File: config.mk
export PLATFORM = ihp-sg13g2
export DESIGN_NAME = lsb_embed_sequencer_flat
export DESIGN_NICKNAME = d
export VERILOG_FILES = /design/src/rtl/lsb_embed_sequencer_if.sv /design/src/rtl/lsb_embed_sequencer.sv /design/src/flat_wrapper.sv
export SDC_FILE = /design/constraint.sdc
export NUM_CORES = 1
export LEC_CHECK = 0
export BUFFER_PORTS_ARGS = -buffer_cell sg13g2_buf_4
export CELL_PAD_IN_SITES_DETAIL_PLACEMENT = 1
export CELL_PAD_IN_SITES_GLOBAL_PLACEMENT = 1
export CORE_AREA = 20 20 217 201
export CTS_BUF_LIST = sg13g2_buf_8 sg13g2_buf_16
export CTS_CLUSTER_DIAMETER = 50
export CTS_CLUSTER_SIZE = 7
export DETAILED_ROUTE_END_ITERATION = 12
export DIE_AREA = 0 0 237 221
export HOLD_SLACK_MARGIN = 0.15
export MAX_ROUTING_LAYER = Metal4
export PLACE_DENSITY_LB_ADDON = 0.1
export RECOVER_POWER = 100
export SYNTH_ARGS = -nofsm -noshare
export SYNTH_HDL_FRONTEND = slang
export SYNTH_SLANG_ARGS = --single-unit
File: constraint.sdc
create_clock -name clk -period 2.4 [get_ports clk]
set_input_delay 0.24 -clock clk [delete_from_list [all_inputs] [get_ports clk]]
set_output_delay 0.24 -clock clk [all_outputs]
set_load 0.1 [all_outputs]
File: src/rtl/lsb_embed_sequencer_if.sv
// lsb_embed_sequencer_if
//  Message byte stream and pixel memory bus of the LSB embed sequencer.
//  Signals:
//   msg_valid / msg_data / msg_ready     message byte stream (valid/ready)
//   mem_rd_en / mem_addr / mem_rd_data   pixel memory read port
//   mem_wr_en / mem_wr_data              pixel memory write port (shares mem_addr)
//  Modports:
//   master  sequencer side (drives msg_ready and all memory strobes/address/write data)
//   slave   environment side (message source and pixel memory)
interface lsb_embed_sequencer_if #(
    parameter int unsigned ADDR_W = 19
);
    logic              msg_valid;
    logic [7:0]        msg_data;
    logic              msg_ready;
    logic              mem_rd_en;
    logic [ADDR_W-1:0] mem_addr;
    logic [7:0]        mem_rd_data;
    logic              mem_wr_en;
    logic [7:0]        mem_wr_data;

    modport master (
        input  msg_valid, msg_data, mem_rd_data,
        output msg_ready, mem_rd_en, mem_addr, mem_wr_en, mem_wr_data
    );

    modport slave (
        output msg_valid, msg_data, mem_rd_data,
        input  msg_ready, mem_rd_en, mem_addr, mem_wr_en, mem_wr_data
    );
endinterface

File: src/rtl/lsb_embed_sequencer.sv
// lsb_embed_sequencer
//  Embeds a message into the least significant bits of the shared pixel memory.
//  Message bytes are taken LSB-first from a valid/ready stream, repacked into
//  BITS_PER_PIX-bit chunks, and each chunk replaces the low bits of one pixel
//  byte by read-modify-write at BASE_ADDR + k.
//  Ports:
//   clk       rising-edge clock
//   HRESETn   asynchronous active-low reset
//   start     1-cycle job request, ignored unless idle
//   msg_len   message length in bytes, sampled when start is accepted
//   bus       message stream + pixel memory bus (lsb_embed_sequencer_if.master)
//   busy      high from accepted start until done
//   done      1-cycle pulse, job complete
//   error     1-cycle pulse, job rejected (does not fit), memory untouched
//  Configuration macro:
//   STEGO_LEN_HEADER_EN  when defined, a 16-bit msg_len header (LSB-first) is
//                        embedded ahead of the payload.
module lsb_embed_sequencer #(
    parameter int unsigned ADDR_W       = 19,
    parameter int unsigned NUM_BYTES    = 498000,
    parameter int unsigned BITS_PER_PIX = 3,
    parameter int unsigned RD_LAT       = 1,
    parameter int unsigned BASE_ADDR    = 0
) (
    input  logic                  clk,
    input  logic                  HRESETn,
    input  logic                  start,
    input  logic [15:0]           msg_len,
    lsb_embed_sequencer_if.master bus,
    output logic                  busy,
    output logic                  done,
    output logic                  error
);
    localparam int unsigned B     = BITS_PER_PIX;
    localparam int unsigned BUF_W = 8 + B - 1;
    localparam int unsigned CNT_W = $clog2(BUF_W + 1);
    localparam int unsigned TOT_W = 21;
    localparam int unsigned LAT_W = (RD_LAT > 1) ? $clog2(RD_LAT) : 1;
    localparam int unsigned CAP   = NUM_BYTES - BASE_ADDR;
    localparam logic [7:0]  CHUNK_MASK = 8'((1 << B) - 1);
`ifdef STEGO_LEN_HEADER_EN
    localparam int unsigned HDR_BITS  = 16;
    localparam logic [1:0]  HDR_BYTES = 2'd2;
`else
    localparam int unsigned HDR_BITS  = 0;
    localparam logic [1:0]  HDR_BYTES = 2'd0;
`endif

    localparam logic [2:0] S_IDLE = 3'd0;
    localparam logic [2:0] S_FILL = 3'd1;
    localparam logic [2:0] S_RD   = 3'd2;
    localparam logic [2:0] S_WAIT = 3'd3;
    localparam logic [2:0] S_WR   = 3'd4;
    localparam logic [2:0] S_DONE = 3'd5;

    logic [2:0]        state_q, state_d;
    logic [BUF_W-1:0]  bit_buf_q, bit_buf_d;
    logic [CNT_W-1:0]  buf_cnt_q, buf_cnt_d;
    logic [15:0]       bytes_left_q, bytes_left_d;
    logic [1:0]        hdr_left_q, hdr_left_d;
    logic [TOT_W-1:0]  chunk_idx_q, chunk_idx_d;
    logic [TOT_W-1:0]  last_idx_q, last_idx_d;
    logic [LAT_W-1:0]  lat_q, lat_d;
`ifdef STEGO_LEN_HEADER_EN
    logic [15:0]       len_q, len_d;
`endif

    logic              ready_q, ready_d;
    logic              rd_en_q, rd_en_d;
    logic              wr_en_q, wr_en_d;
    logic [ADDR_W-1:0] addr_q, addr_d;
    logic [7:0]        wr_data_q, wr_data_d;
    logic              busy_q, busy_d;
    logic              done_q, done_d;
    logic              error_q, error_d;

    logic [TOT_W-1:0]  total_bits;
    logic [TOT_W-1:0]  chunks;
    logic              too_big;

    // Chunk count for the job being requested (divisor is a constant)
    always_comb begin
        total_bits = TOT_W'(HDR_BITS) + (TOT_W'(msg_len) << 3);
        chunks     = (total_bits + TOT_W'(B - 1)) / TOT_W'(B);
        too_big    = 32'(chunks) > CAP;
    end

    // State register and registered outputs
    always_ff @(posedge clk or negedge HRESETn) begin
        if (!HRESETn) begin
            state_q      <= S_IDLE;
            bit_buf_q    <= '0;
            buf_cnt_q    <= '0;
            bytes_left_q <= '0;
            hdr_left_q   <= '0;
            chunk_idx_q  <= '0;
            last_idx_q   <= '0;
            lat_q        <= '0;
`ifdef STEGO_LEN_HEADER_EN
            len_q        <= '0;
`endif
            ready_q      <= 1'b0;
            rd_en_q      <= 1'b0;
            wr_en_q      <= 1'b0;
            addr_q       <= '0;
            wr_data_q    <= '0;
            busy_q       <= 1'b0;
            done_q       <= 1'b0;
            error_q      <= 1'b0;
        end else begin
            state_q      <= state_d;
            bit_buf_q    <= bit_buf_d;
            buf_cnt_q    <= buf_cnt_d;
            bytes_left_q <= bytes_left_d;
            hdr_left_q   <= hdr_left_d;
            chunk_idx_q  <= chunk_idx_d;
            last_idx_q   <= last_idx_d;
            lat_q        <= lat_d;
`ifdef STEGO_LEN_HEADER_EN
            len_q        <= len_d;
`endif
            ready_q      <= ready_d;
            rd_en_q      <= rd_en_d;
            wr_en_q      <= wr_en_d;
            addr_q       <= addr_d;
            wr_data_q    <= wr_data_d;
            busy_q       <= busy_d;
            done_q       <= done_d;
            error_q      <= error_d;
        end
    end

    // Next state, datapath and next-cycle output values
    always_comb begin
        state_d      = state_q;
        bit_buf_d    = bit_buf_q;
        buf_cnt_d    = buf_cnt_q;
        bytes_left_d = bytes_left_q;
        hdr_left_d   = hdr_left_q;
        chunk_idx_d  = chunk_idx_q;
        last_idx_d   = last_idx_q;
        lat_d        = lat_q;
`ifdef STEGO_LEN_HEADER_EN
        len_d        = len_q;
`endif
        rd_en_d      = 1'b0;
        wr_en_d      = 1'b0;
        done_d       = 1'b0;
        error_d      = 1'b0;
        addr_d       = addr_q;
        wr_data_d    = wr_data_q;
        busy_d       = busy_q;

        case (state_q)
            S_IDLE: begin
                if (start) begin
                    if (too_big) begin
                        error_d = 1'b1;
                    end
`ifndef STEGO_LEN_HEADER_EN
                    else if (msg_len == 16'd0) begin
                        done_d  = 1'b1;
                        state_d = S_DONE;
                    end
`endif
                    else begin
                        state_d      = S_FILL;
                        busy_d       = 1'b1;
                        bytes_left_d = msg_len;
                        hdr_left_d   = HDR_BYTES;
                        chunk_idx_d  = '0;
                        last_idx_d   = chunks - TOT_W'(1);
                        bit_buf_d    = '0;
                        buf_cnt_d    = '0;
                        addr_d       = ADDR_W'(BASE_ADDR);
`ifdef STEGO_LEN_HEADER_EN
                        len_d        = msg_len;
`endif
                    end
                end
            end

            // New bits are OR'ed in above the valid ones; bits above buf_cnt are always zero
            S_FILL: begin
                if (buf_cnt_q >= CNT_W'(B)) begin
                    state_d = S_RD;
                    rd_en_d = 1'b1;
                end
`ifdef STEGO_LEN_HEADER_EN
                else if (hdr_left_q != 2'd0) begin
                    bit_buf_d  = bit_buf_q |
                                 (BUF_W'((hdr_left_q == 2'd2) ? len_q[7:0] : len_q[15:8]) << buf_cnt_q);
                    buf_cnt_d  = buf_cnt_q + CNT_W'(8);
                    hdr_left_d = hdr_left_q - 2'd1;
                end
`endif
                else if (bytes_left_q != 16'd0) begin
                    if (ready_q && bus.msg_valid) begin
                        bit_buf_d    = bit_buf_q | (BUF_W'(bus.msg_data) << buf_cnt_q);
                        buf_cnt_d    = buf_cnt_q + CNT_W'(8);
                        bytes_left_d = bytes_left_q - 16'd1;
                    end
                end else begin
                    // Source exhausted: the zero bits already above buf_cnt become padding
                    buf_cnt_d = CNT_W'(B);
                end
            end

            S_RD: begin
                state_d = S_WAIT;
                lat_d   = LAT_W'(RD_LAT - 1);
            end

            // Read data is valid in the last wait cycle
            S_WAIT: begin
                if (lat_q == '0) begin
                    state_d   = S_WR;
                    wr_en_d   = 1'b1;
                    wr_data_d = (bus.mem_rd_data & ~CHUNK_MASK) | (bit_buf_q[7:0] & CHUNK_MASK);
                end else begin
                    lat_d = lat_q - LAT_W'(1);
                end
            end

            S_WR: begin
                bit_buf_d = bit_buf_q >> B;
                buf_cnt_d = buf_cnt_q - CNT_W'(B);
                if (chunk_idx_q == last_idx_q) begin
                    state_d = S_DONE;
                    done_d  = 1'b1;
                    busy_d  = 1'b0;
                end else begin
                    state_d     = S_FILL;
                    chunk_idx_d = chunk_idx_q + TOT_W'(1);
                    addr_d      = addr_q + ADDR_W'(1);
                end
            end

            S_DONE: begin
                state_d = S_IDLE;
            end

            default: begin
                state_d = S_IDLE;
                busy_d  = 1'b0;
            end
        endcase

        // Request a byte only when the next cycle is FILL and the buffer cannot yet form a chunk
        ready_d = (state_d == S_FILL) && (buf_cnt_d < CNT_W'(B)) &&
                  (hdr_left_d == 2'd0) && (bytes_left_d != 16'd0);
    end

    assign bus.msg_ready   = ready_q;
    assign bus.mem_rd_en   = rd_en_q;
    assign bus.mem_wr_en   = wr_en_q;
    assign bus.mem_addr    = addr_q;
    assign bus.mem_wr_data = wr_data_q;
    assign busy            = busy_q;
    assign done            = done_q;
    assign error           = error_q;
endmodule

File: src/flat_wrapper.sv
// flat-port wrapper written by rule: the top's interface ports become plain ports
module lsb_embed_sequencer_flat 
#(
    parameter int unsigned ADDR_W       = 19,
    parameter int unsigned NUM_BYTES    = 498000,
    parameter int unsigned BITS_PER_PIX = 3,
    parameter int unsigned RD_LAT       = 1,
    parameter int unsigned BASE_ADDR    = 0
)
  (clk, HRESETn, start, msg_len, busy, done, error, bus_msg_valid, bus_msg_data, bus_mem_rd_data, bus_msg_ready, bus_mem_rd_en, bus_mem_addr, bus_mem_wr_en, bus_mem_wr_data);
  lsb_embed_sequencer_if #(.ADDR_W(ADDR_W)) bus_i ();
  input  logic clk;
  input  logic HRESETn;
  input  logic start;
  input  logic [15:0] msg_len;
  output logic busy;
  output logic done;
  output logic error;
  input wire logic [$bits(bus_i.msg_valid)-1:0] bus_msg_valid;
  input wire logic [$bits(bus_i.msg_data)-1:0] bus_msg_data;
  input wire logic [$bits(bus_i.mem_rd_data)-1:0] bus_mem_rd_data;
  output wire logic [$bits(bus_i.msg_ready)-1:0] bus_msg_ready;
  output wire logic [$bits(bus_i.mem_rd_en)-1:0] bus_mem_rd_en;
  output wire logic [$bits(bus_i.mem_addr)-1:0] bus_mem_addr;
  output wire logic [$bits(bus_i.mem_wr_en)-1:0] bus_mem_wr_en;
  output wire logic [$bits(bus_i.mem_wr_data)-1:0] bus_mem_wr_data;
  assign bus_i.msg_valid = bus_msg_valid;
  assign bus_i.msg_data = bus_msg_data;
  assign bus_i.mem_rd_data = bus_mem_rd_data;
  assign bus_msg_ready = bus_i.msg_ready;
  assign bus_mem_rd_en = bus_i.mem_rd_en;
  assign bus_mem_addr = bus_i.mem_addr;
  assign bus_mem_wr_en = bus_i.mem_wr_en;
  assign bus_mem_wr_data = bus_i.mem_wr_data;
  lsb_embed_sequencer #(.ADDR_W(ADDR_W), .NUM_BYTES(NUM_BYTES), .BITS_PER_PIX(BITS_PER_PIX), .RD_LAT(RD_LAT), .BASE_ADDR(BASE_ADDR)) u_core (.clk(clk), .HRESETn(HRESETn), .start(start), .msg_len(msg_len), .bus(bus_i), .busy(busy), .done(done), .error(error));
endmodule
# Word-level counts from Yosys, hierarchy flattened
# Index checks and enable logic that the tools add are counted.
dict set report classes {
  n_addsub 8
  div 1
  magnitude_cmp 3
  n_eq_ne 15
  shifts 1
  mux 61
  bitwise_logic 6
  reduce_logical 18
}
# op n
set op_table {}
lappend op_table {{$mux 16} 6}
lappend op_table {{$mux 21} 4}
lappend op_table {{$mux 19} 4}
lappend op_table {{$mux 10} 6}
lappend op_table {{$pmux 21 s2} 1}
lappend op_table {{$pmux 19 s2} 1}
lappend op_table {{$pmux 16 s2} 1}
lappend op_table {{$reduce_bool 16->1} 2}
lappend op_table {{$pmux 10 s3} 1}
lappend op_table {{$mux 4} 6}
lappend op_table {{$add 21x1->21 const B} 1}
lappend op_table {{$div 21x2->21 const B} 1}
lappend op_table {{$eq 21x21->1} 1}
lappend op_table {{$gt 21x19->1 const B} 1}
lappend op_table {{$sub 21x1->21 const B} 1}
lappend op_table {{$add 19x2->20 const B} 1}
lappend op_table {{$add 19x1->19 const B} 1}
lappend op_table {{$mux 3} 6}
lappend op_table {{$logic_not 16->1} 1}
lappend op_table {{$mux 1} 16}
lappend op_table {{$sub 16x1->16 const B} 1}
lappend op_table {{$pmux 3 s5} 1}
lappend op_table {{$pmux 4 s3} 1}
lappend op_table {{$ne 2x2->1 const B} 5}
lappend op_table {{26 further kinds} 43}
dict set report word_totals {
  register_bits 111
  in_bits 36
  output_inout_bits 33
  word_cells 129
}

# Depth between registers and ports, before layout
# Gate-level depths: netlist of the first run.
dict set report depth {
  ltp_word 10
  mapped_depth 19
}

# Least setup slack after synthesis of the first run
# Ideal clock, no wire load.
dict set report synth_path {
  path_type {input to register}
  from {in msg_len[11]}
  to {reg u_core.last_idx_q[15]}
  setup_time_ns 0.128
  t_arrival_ns 2.377
  t_required_ns 2.272
  slack_ns -0.105
  stages 18
  n_path_buf 6
  path_cell_list {buf_4 -> buf_2 -> mux2_1 -> o21ai_1 -> and4_1 -> buf_2 -> a221oi_1 -> a22oi_1 -> buf_4 -> mux2_1 -> a221oi_1 -> a22oi_1 -> buf_2 -> or4_1 -> buf_4 -> nor4_2 -> nand3_1 -> a22oi_1}
}
dict set report synth_between {
  elab_chain_cells 5
  elab_cells_between_ends 8
  cone_classes {2 x add/sub; 1 x div; 1 x order compare; 2 x bitwise; 2 x reduce/logical}
}
# element line
set synth_lines {}
lappend synth_lines {{start, declared} flat_wrapper.sv:15} ;# input logic [15:0] msg_len;
lappend synth_lines {{$add 19x2->20} lsb_embed_sequencer.sv:84} ;# chunks = (total_bits + TOT_W'(B - 1)) / TOT_W'(B);
lappend synth_lines {{$div 21x2->21} lsb_embed_sequencer.sv:84}
lappend synth_lines {{$gt 21x19->1} lsb_embed_sequencer.sv:85} ;# too_big = 32'(chunks) > CAP;
lappend synth_lines {{$not 1->1 (no source line)} -}
lappend synth_lines {{$reduce_and 4->1 (no source line)} -}
lappend synth_lines {{end signal, assigned} lsb_embed_sequencer.sv:117} ;# last_idx_q <= last_idx_d;
lappend synth_lines {{end, declared} lsb_embed_sequencer.sv:62} ;# logic [TOT_W-1:0] last_idx_q, last_idx_d;
# Parallel ways exist; a longest one is shown, timed or not.
# A chain may end at the register's enable or synchronous reset.

# Worst setup path in the final report of the first run
dict set report layout_path {
  from {in msg_len[12]}
  to {reg u_core.last_idx_q[13]}
}
# Same word-level chain as after synthesis.

==> impl_results.md, run 1 <==
* Status: finished with violations
* Failing checks: max-fanout violations
* Vias in the first global route at roughly 8200
* Yosys cell types at 34
* CP Capture Type: register
* Worst slew pin tran at 0.515 ns
* Sequential area share after synthesis at 0.377
* Max-fanout violation count at 1
* Die area at ~52000 sq um
* Largest stage delay on the critical path at roughly 0.23 ns
* Yosys warnings at 1
* CP Max Fanout at 6
* FP Rows at 47
* Starting Density at 0.394
* Post-synth design cell area at between 10000 and 15000 sq um
* Post-route ant nets at 0
* CTS Buf Count at 17
* Htree depth at 4
* Finished Cell Area at around 17000 sq um
* Fin crit period at 2.36 ns
* Total Routed Length at about 33 mm
* Final Hold Fails at 0
* Antenna cells at 0
* Remaining routing DRC violations at 0
* Slew Limit Fails at 0
* Maximum VDD drop at 0.00937 V
* Tap cells at 0
* Max clock buf depth at 2
* Critical path arrival at roughly 2.5 ns
* Ratio of cells with drive above 1 in the final layout at 0.0851
* Root Driver: buf_8
* Normalized max-slew margin at 0.795
* Pwr Total at approximately 7.0 mW
* Area grow syn2layout at 20.0%
* Worst path slowest cell: or4_1
* Pwr Density at between 400 and 500 nW/um^2
* Buffers and inverters on the worst path at 7
* Initial antenna violation count at 0
* P_leak at roughly 1100 nW
* DP Area at 15400 sq um
* Syn Nets at a little over 1000
* Core Region at about 35000 sq um
* Gr usage total at 0.115
* Worst-Skew Late Latency at around 0.30 ns
* Die height at approximately 220 um
* Die X-Extent at 237 um
* Worst-path clk slew at roughly 0.03 ns
* Delay-heaviest family, CP: compound AO/OA/AOI/OAI gates
* Grt ovf at 0
* Via density at 6.13
* Drt wl/cell at between 20 and 30 um
* Fin crit share at 0.981
* Max Fclk at 0.425 GHz
* Post-Syn Instances at about 1000
* Hold Crit Class: input port to register
* Port-buffer cells at between 60 and 70
* Top cell by count, worst path: buf_2
* Register Area at 5190 sq um
* Via count at 7495
* First-pass GRT wire length at 52.0 mm
* CTS tree: built
* RSZ-0062 raised after global routing: true
* Setup WS pre-CTS at -0.382 ns
* Routability cong. at 0.611
* Setup violators final at 0
* Layout net count at approximately 1300
* Pin count of the biggest net entering global routing at 17
* Area of the multi-input gates at 7750 sq um
* Setup CP Type: input port to register
* Final core occ at 0.473
* Most common cell after layout, fill and taps aside: buf_1
* Worst setup margin at around 0.045 ns
* Clk_skew at between 0.007 and 0.008 ns
* Fillers at around 2500
* IO Count at 69
* Avg Cell Area, Syn at 13.8 sq um
* Predominant post-synthesis flop cell: dfrbpq_1
* First drt pass iteration count at 4
* Worst Path Required at 2.57 ns
* Most frequent cells in the layout: buf_1, nor2_1, dfrbpq_1
* Initial drt markers at 280
* CTS sink cnt at 106
* Worst-path cell chain: buf_16 -> nor2b_2 -> mux2_1 -> a221oi_1 -> buf_2 -> buf_2 -> and3_1 -> o21ai_1 -> a22oi_1 -> buf_2 -> buf_2 -> mux2_1 -> a221oi_1 -> a22oi_1 -> or4_1 -> nor4_2 -> buf_2 -> buf_1 -> o21ai_1 -> o21ai_1
* Max-cap violations at 0
* Yosys reg bits at 106
* Crit path launch type: input port
* Post-DP HPWL at between 20 and 30 mm
power by group:
part	switching (mW)	internal, mW
Combinational	1.43	0.859
Clock	0.524	1.01
Sequential	0.206	2.97
Total	2.16	4.84
path summary, 6_finish.rpt:
kind	end	cells past startpoint	startpoint	slack [ns]
setup reg to reg	u_core.bus.msg_ready	13	u_core.bytes_left_q[0]	0.29
setup / recovery	u_core.last_idx_q[13]	20	msg_len[12]	0.04
hold / removal	u_core.state_q[0]	3	start	0.20
max in group asynchronous	u_core.bus.mem_addr[17]	5	HRESETn	1.02
min in group asynchronous	u_core.bit_buf_q[5]	2	HRESETn	0.64
hold reg to reg	u_core.hdr_left_q[1]	1	u_core.hdr_left_q[1]	0.28
registers in the layout, summed over array words and instances (netlist names), 2 cells and up:
register	count
u_core.last_idx_q	18
u_core.buf_cnt_q	4
u_core.bus.mem_addr	19
u_core.bus.mem_wr_data	8
u_core.chunk_idx_q	21
u_core.state_q	3
u_core.hdr_left_q	2
u_core.bytes_left_q	16
u_core.bit_buf_q	10
cell usage after synthesis, drive strengths merged, types with 15 or more instances:
master    n  share of area
a21o     19          0.018
a21oi    52          0.034
a221oi   26          0.027
a22oi    33          0.026
and2     32          0.021
buf      88          0.053
dfrbpq  106           0.38
inv      37          0.015
mux2     32          0.042
nand2    85          0.046
nand2b   30          0.020
nand3    53          0.035
nand4    15          0.012
nor2    138          0.073
nor2b    25          0.017
nor3     26          0.018
nor4     20          0.017
o21ai    92          0.061
xnor2    27          0.028
xor2     26          0.027
worst reg2reg max path: cells and delay by family (launching register included):
family / cells / stage delay [ns]
buffers and inverters: 1 / 0.13
DFF: 1 / 0.18
xor gates and xnor gates: 1 / 0.10
AOI/OAI and AO/OA: 1 / 0.10
and+or+nand+nor: 10 / 1.50
repair_timing:
action	in CTS	in global routing
setup buffers	3	23
pin swaps	8	36
setup endpoints to repair	8	17
hold buffers	6	0
hold endpoints to repair	8	0
resized for setup	4	36
logic make-up (layout without fill, tap and decap cells):
family | after synthesis | after routing | synth area share
DFF | 106 | 106 | 0.377
and+or+nand+nor | 462 | 462 | 0.292
muxes | 32 | 32 | 0.0421
xor gates and xnor gates | 53 | 53 | 0.0558
buffers and inverters | 125 | 346 | 0.0678
AOI/OAI and AO/OA | 222 | 222 | 0.166
other | 1 | 1 | 0.000526
per-layer routing:
metal | wire (um) | up-vias | part of all wire | global-route usage
Metal4 | 347 | 0 | 0.011 | 0.000500
Metal2 | 17100 | 3454 | 0.52 | 0.193
Metal3 | 15400 | 63 | 0.47 | 0.145
Metal1 | - | 3978 | - | -
Metal5 | 0 | - | 0 | -
metrics by stage:
stage               TNS, ns  hold slack [ns]  std cells
floorplan            -0.225            0.252       1001
global placement      -3.92            0.267       1167
detailed placement    -4.94            0.267       1167
CTS                       0            0.173       1199
global route         -0.963            0.193       1222
finish                    0            0.198       1222
final cells by class:
cell class | count | area share
clock buffers | 17 | 0.0453
inverters | 37 | 0.0122
tie cells | 1 | 0.000439
repair buffers | 286 | 0.158
clock inverters | 6 | 0.00197
multi-input cells | 769 | 0.468
flip-flops and latches | 106 | 0.314
(Power assumes the default switching activity.)
==> run 2: changes to the inputs <==
- ABC_AREA: unset -> 1
- BUFFER_PORTS_ARGS: -buffer_cell sg13g2_buf_4 -> unset
- CORE_AREA: 20 20 217 201 -> 20 20 202 187
- DIE_AREA: 0 0 237 221 -> 0 0 222 207
- DONT_BUFFER_PORTS: unset -> 1
==> impl_results.md, run 2 <==
* Gr usage total at 0.125 (+0.00958)
* Pin count of the biggest net entering global routing at 101 (+84)
* Finished Cell Area at 15000 sq um (-9.4%)
* Setup CP Type: input port to register
* Delay-heaviest family, CP: simple AND/OR/NAND/NOR gates
* Failing checks: max-fanout violations, negative setup slack
* Top cell by count, worst path: nand2_2
* Syn Nets at 905 (-13%)
* Clk_skew at 0.0120 ns (+0.00440 ns)
* Max-cap violations at 0 (unchanged)
* Root Driver: buf_8
* Fin crit share at 1.24 (+0.257)
* Yosys cell types at 35 (+2.9%)
* RSZ-0062 raised after global routing: true
* Sequential area share after synthesis at 0.445 (+0.0683)
* Ratio of cells with drive above 1 in the final layout at 0.144 (+0.0586)
* Via density at 5.94 (-3.2%)
* Post-DP HPWL at 21.1 mm (-18%)
* Vias in the first global route at 7142 (-13%)
* RR Startpoint: u_core.bytes_left_q[1]
* FP Rows at 43 (-8.5%)
* Worst setup margin at -0.572 ns (-0.617 ns)
* Pwr Density at 501 nW/um^2 (+18%)
* Hold Crit Class: input port to asynchronous set/reset pin
* Drt wl/cell at 26.8 um (-0.30%)
* Largest stage delay on the critical path at 0.14 ns (-0.09 ns)
* Buffers and inverters on the worst path at 10 (+3)
* Cells on worst reg2reg path at 19 (+6)
* First drt pass iteration count at 4 (unchanged)
* Worst-Skew Late Latency at 0.31 ns (about the same)
* Initial drt markers at 299 (+6.8%)
* Htree depth at 4 (unchanged)
* Top cell type's share of synthesized area at 0.445 (+0.0683)
* DP Area at 12600 sq um (-18%)
* Remaining routing DRC violations at 0 (unchanged)
* Total Routed Length at 30.9 mm (-5.8%)
* Max clock buf depth at 2 (unchanged)
* Worst slew pin tran at 0.612 ns (+0.0975 ns)
* Maximum VDD drop at 0.0112 V (+19%)
* Top cells by area, synth: dfrbpq_1, nand2_1, inv_1, nor2_1, o21ai_1
* Critical path arrival at 3.16 ns (+0.63 ns)
* Max Fclk at 0.336 GHz (-21%)
* Post-synth design cell area at 11700 sq um (-15%)
* CTS sink cnt at 106 (unchanged)
* Status: finished with violations
* Die height at 207 um (-6.3%)
* Routability cong. at 0.601 (-1.7%)
* Sum Neg Setup Slack at -10.39 ns (-10.39 ns)
* Synth top cells by count: inv_1, nand2_1, dfrbpq_1
* Post-Syn Instances at 869 (-13%)
* Most frequent cell after synthesis: inv_1
* CP Capture Type: register
* Die X-Extent at 222 um (-6.3%)
* Post-route ant nets at 0 (unchanged)
* Reg-to-reg slack, setup at 0.23 ns (-0.06 ns)
* Yosys warnings at 1 (unchanged)
* Antenna cells at 0 (unchanged)
* Starting Density at 0.396 (+0.00144)
* CTS Buf Count at 17 (unchanged)
* CP Max Fanout at 5 (-1)
* Tap cells at 0 (unchanged)
* Fin crit period at 2.97 ns (+0.617 ns)
* Crit path from: msg_len[14]
* Crit path launch type: input port
* Normalized max-slew margin at 0.756 (-0.0389)
* Most common cell after layout, fill and taps aside: buf_1
* Worst Path Required at 2.58 ns (about the same)
* Pwr Total at 7.50 mW (+7.3%)
* Setup violators final at 39 (+39)
* Setup WS pre-CTS at -0.695 ns (-0.312 ns)
* Worst-path clk slew at 0.03 ns (about the same)
* Slew Limit Fails at 0 (unchanged)
* Most frequent cells in the layout: buf_1, inv_1, dfrbpq_1
* Predominant post-synthesis flop cell: dfrbpq_1
* Max FFs per register at 21 (unchanged)
* Max-fanout violation count at 3 (+2)
* Grt ovf at 0 (unchanged)
* First-pass GRT wire length at 48.2 mm (-7.3%)
* IO Count at 69 (unchanged)
* Area grow syn2layout at 28.4%
* Post-synth top area cell: dfrbpq_1
* Yosys reg bits at 106 (unchanged)
* Via count at 6858 (-8.5%)
* P_leak at 864 nW (-23%)
* Initial antenna violation count at 0 (unchanged)
* Core Region at 29500 sq um (-16%)
* Final Hold Fails at 0 (unchanged)
* Reg2reg end: u_core.bus.msg_ready
* Avg Cell Area, Syn at 13.4 sq um (-2.5%)
* Layout net count at 1187 (-5.3%)
* Die area at 46000 sq um (-12%)
* Port-buffer cells at 0 (-100%)
* Most flops, register: u_core.chunk_idx_q
* CTS tree: built
* Worst path slowest cell: nand3_1
-- run 2: changes by cell type after synthesis, sizes merged, moves of 21 or more --
cell | before | now
mux2 | 32 | 7
o21ai | 92 | 64
xnor2 | 27 | 6
buf | 88 | 27
nor2 | 138 | 106
nand2 | 85 | 155
and2 | 32 | 5
inv | 37 | 136
-- run 2: timing repair --
| action | CTS | global route |
|---|---|---|
| endpoints found under the hold margin | 26 | 12 |
| gates resized for setup | 22 | 70 |
| setup endpoints to repair | 25 | 72 |
| pin swaps | 32 | 44 |
| hold buffers | 19 | 3 |
| setup buffers | 117 | 28 |
-- run 2: cells by family (layout without fill, tap and decap cells) --
group,count (synthesis),count (layout),synth area share
AND/OR/NAND/NOR,421,421,0.306
buffers and inverters,163,449,0.0857
AO/OA/AOI/OAI,155,155,0.132
flip-flops,106,106,0.445
XOR/XNOR,16,16,0.0199
multiplexers,7,7,0.0109
other,1,1,0.000622
-- run 2: cell type report --
type | count | area, sq um
fillers | 2173 | 14500
multi-input cells | 599 | 5790
flip-flops and latches | 106 | 5190
repair buffers | 290 | 2440
inverters | 136 | 777
clock buffers | 17 | 749
clock inverters | 6 | 32.7
tie cells | 1 | 7.26
-- run 2: worst register-to-register path, stage by stage, from the launching register on --
cell	delay, ns
dfrbpq_1	0.20
nor2_1	0.13
nand3_1	0.11
buf_4	0.10
inv_1	0.06
nand2_1	0.10
nor2_1	0.07
inv_1	0.06
nor2_1	0.06
inv_1	0.07
nor2_1	0.09
nand2_1	0.08
or3_1	0.18
o21ai_1	0.10
nand2b_1	0.07
a22oi_1	0.08
nor2b_1	0.15
nand3_1	0.12
nor3_2	0.11
a221oi_1	0.09
-- run 2: how the worst max path moves through the flow --
| stage | end | slack, ns | cells past startpoint |
|---|---|---|---|
| 5_1_grt | u_core.last_idx_q[2] | -0.78 | 37 |
| 4_1_cts | u_core.last_idx_q[15] | -0.34 | 35 |
| 6_report | u_core.last_idx_q[2] | -0.57 | 39 |
| 3_5_place_dp | u_core.last_idx_q[13] | -0.69 | 28 |
| 3_3_place_gp | u_core.last_idx_q[13] | -0.47 | 30 |
| 2_1_floorplan | u_core.last_idx_q[12] | -0.25 | 35 |
-- run 2: per-layer routing --
layer / track usage / vias up / wire [um] / share of wire
Metal1: - / 3498 / - / -
Metal2: 0.238 / 3226 / 17100 / 0.55
Metal3: 0.131 / 134 / 12900 / 0.42
Metal4: 0.00405 / 0 / 877 / 0.028
Metal5: - / - / 0 / 0
-- run 2: power by group --
part | internal, mW | switching, mW
registers | 3.05 | 0.522
clock network | 1.01 | 0.528
logic | 0.948 | 1.45
-- run 2: per-stage QoR --
stage,utilization,hold slack (ns),instances
final,0.508,0.0713,1155
after global routing,0.508,0.156,1155
after CTS,0.497,0.152,1149
after detailed placement,0.428,0.284,993
after global placement,0.428,0.270,993
after floorplan,-,0.256,869
==> run 3: changes to the inputs <==
- CELL_PAD_IN_SITES_DETAIL_PLACEMENT: 1 -> unset
- CELL_PAD_IN_SITES_GLOBAL_PLACEMENT: 1 -> unset
==> impl_results.md, run 3 (synthesis gave the netlist of run 2 again) <==
* First-pass GRT wire length at 40.7 mm (-15%)
* Antenna cells at 0 (unchanged)
* Max-fanout violation count at 1 (-2)
* Vias in the first global route at 6483 (-9.2%)
* Remaining routing DRC violations at 0 (unchanged)
* IO Count at 69 (unchanged)
* Reg-to-reg slack, setup at 0.15 ns (-0.08 ns)
* Post-DP HPWL at 19.1 mm (-9.4%)
* RSZ-0062 raised after global routing: true
* Die height at 207 um (unchanged)
* Worst-Skew Late Latency at 0.31 ns (about the same)
* Most frequent cells in the layout: buf_1, inv_1, dfrbpq_1
* Maximum VDD drop at 0.00981 V (-12%)
* Hold Crit Class: input port to asynchronous set/reset pin
* Tap cells at 0 (unchanged)
* Max clock buf depth at 2 (unchanged)
* Htree depth at 4 (unchanged)
* Cells on worst reg2reg path at 18 (-1)
* Critical path arrival at 3.00 ns (-0.16 ns)
* Worst-path clk slew at 0.03 ns (about the same)
* Status: finished with violations
* Gr usage total at 0.104 (-0.0208)
* Max-cap violations at 0 (unchanged)
* Pin count of the biggest net entering global routing at 107 (+5.9%)
* Setup violators final at 52 (+33%)
* Via count at 6358 (-7.3%)
* Worst Path Required at 2.58 ns (about the same)
* Drt wl/cell at 23.8 um (-11%)
* Initial drt markers at 308 (+3.0%)
* Worst setup margin at -0.424 ns (+0.148 ns)
* Crit path launch type: input port
* Worst path slowest cell: nand3_1
* Layout net count at 1104 (-7.0%)
* Most common cell after layout, fill and taps aside: buf_1
* Failing checks: max-fanout violations, negative setup slack
* Fin crit period at 2.82 ns (-0.148 ns)
* CTS sink cnt at 106 (unchanged)
* Ratio of cells with drive above 1 in the final layout at 0.123 (-0.0206)
* Largest stage delay on the critical path at 0.16 ns (+0.02 ns)
* Pwr Density at 514 nW/um^2 (+2.7%)
* Top cell by count, worst path: nand2_2
* CP Capture Type: register
* Fin crit share at 1.18 (-0.0618)
* Via density at 5.93 (-0.11%)
* Root Driver: buf_8
* RR Startpoint: u_core.bytes_left_q[1]
* Die X-Extent at 222 um (unchanged)
* WL Metal4 at 869 um (-0.91%)
* Area grow syn2layout at 21.6%
* CP Max Fanout at 5 (unchanged)
* Wire length on Metal3 at 11.8 mm (-8.9%)
* Max FFs per register at 21 (unchanged)
* Starting Density at 0.396 (unchanged)
* Post-Layout Cell Count at 1072 (-7.2%)
* FP Rows at 43 (unchanged)
* Max Fclk at 0.354 GHz (+5.3%)
* Port-buffer cells at 0 (unchanged)
* Total Routed Length at 25.6 mm (-17%)
* Grt ovf at 0 (unchanged)
* Finished Cell Area at 14200 sq um (-5.3%)
* Clk_skew at 0.0134 ns (+0.00137 ns)
* Final Hold Fails at 0 (unchanged)
* Post-route ant nets at 0 (unchanged)
* Slew Limit Fails at 0 (unchanged)
* DP Area at 12600 sq um (about the same)
* Core Region at 29500 sq um (unchanged)
* Die area at 46000 sq um (unchanged)
* Worst slew pin tran at 0.481 ns (-0.131 ns)
* First drt pass iteration count at 4 (unchanged)
* P_leak at 1020 nW (+19%)
* Setup WS pre-CTS at -0.585 ns (+0.110 ns)
* Setup CP Type: input port to register
* Most flops, register: u_core.chunk_idx_q
* Placed cells at 995 (+0.20%)
* Reg2reg end: u_core.bus.msg_ready
* Metal2 Routed Length at 12.9 mm (-25%)
* Routability cong. at 0.607 (+0.96%)
* Initial antenna violation count at 0 (unchanged)
* CTS Buf Count at 17 (unchanged)
* CTS tree: built
* Normalized max-slew margin at 0.808 (+0.0522)
==> run 3: final cells by class <==
type / instances / area (sq um)
fillers: 1782 / 15300
flip-flops and latches: 106 / 5190
tie cells: 1 / 7.26
clock inverters: 6 / 32.7
clock buffers: 17 / 749
inverters: 136 / 787
multi-input cells: 599 / 5700
repair buffers: 207 / 1720
==> run 3: per-layer routing <==
layer / vias up / share of wire / global-route usage
Metal1: 3333 / - / -
Metal3: 153 / 0.46 / 0.126
Metal5: - / 0 / -
Metal2: 2872 / 0.51 / 0.180
Metal4: 0 / 0.034 / 0.000676
==> run 3: worst max-delay path: cells and delay by family <==
family                 cells  cell delay [ns]
buffers and inverters      6             0.46
and+or+nand+nor           28             2.21
AOI/OAI and AO/OA          1             0.08
==> run 3: how the worst max path moves through the flow <==
stage          slack, ns  cells after the start               endpoint        start
5_1_grt            -0.65                     30  u_core.last_idx_q[13]  msg_len[14]
3_5_place_dp       -0.58                     30  u_core.last_idx_q[15]  msg_len[14]
2_1_floorplan      -0.25                     35  u_core.last_idx_q[12]  msg_len[15]
4_1_cts            -0.19                     33  u_core.last_idx_q[15]  msg_len[14]
3_3_place_gp       -0.41                     30  u_core.last_idx_q[16]  msg_len[14]
6_report           -0.42                     35   u_core.last_idx_q[2]  msg_len[14]
==> run 3: repair_timing <==
item	in CTS	in global routing
hold endpoints to repair	22	0
gates resized for setup	21	40
pin swaps	8	29
setup buffers	28	14
endpoints found under the setup margin	22	46
hold buffers	17	0
==> run 3: through the flow <==
| stage | TNS, ns | hold WS (ns) | power (mW) | util |
|---|---|---|---|---|
| 6_report | -9.66 | 0.0693 | 7.29 | 0.481 |
| 5_1_grt | -28.03 | 0.159 | 7.70 | 0.481 |
| 4_1_cts | -2.42 | 0.154 | 7.28 | 0.475 |
| 3_5_place_dp | -16.87 | 0.271 | 5.63 | 0.428 |
| 3_3_place_gp | -15.55 | 0.269 | 5.61 | 0.428 |
| 2_1_floorplan | -3.12 | 0.256 | 4.90 | - |
==> run 3: where the power goes <==
group | switching [mW] | internal [mW]
clock | 0.536 | 1.01
sequential | 0.517 | 3.05
combinational | 1.32 | 0.862
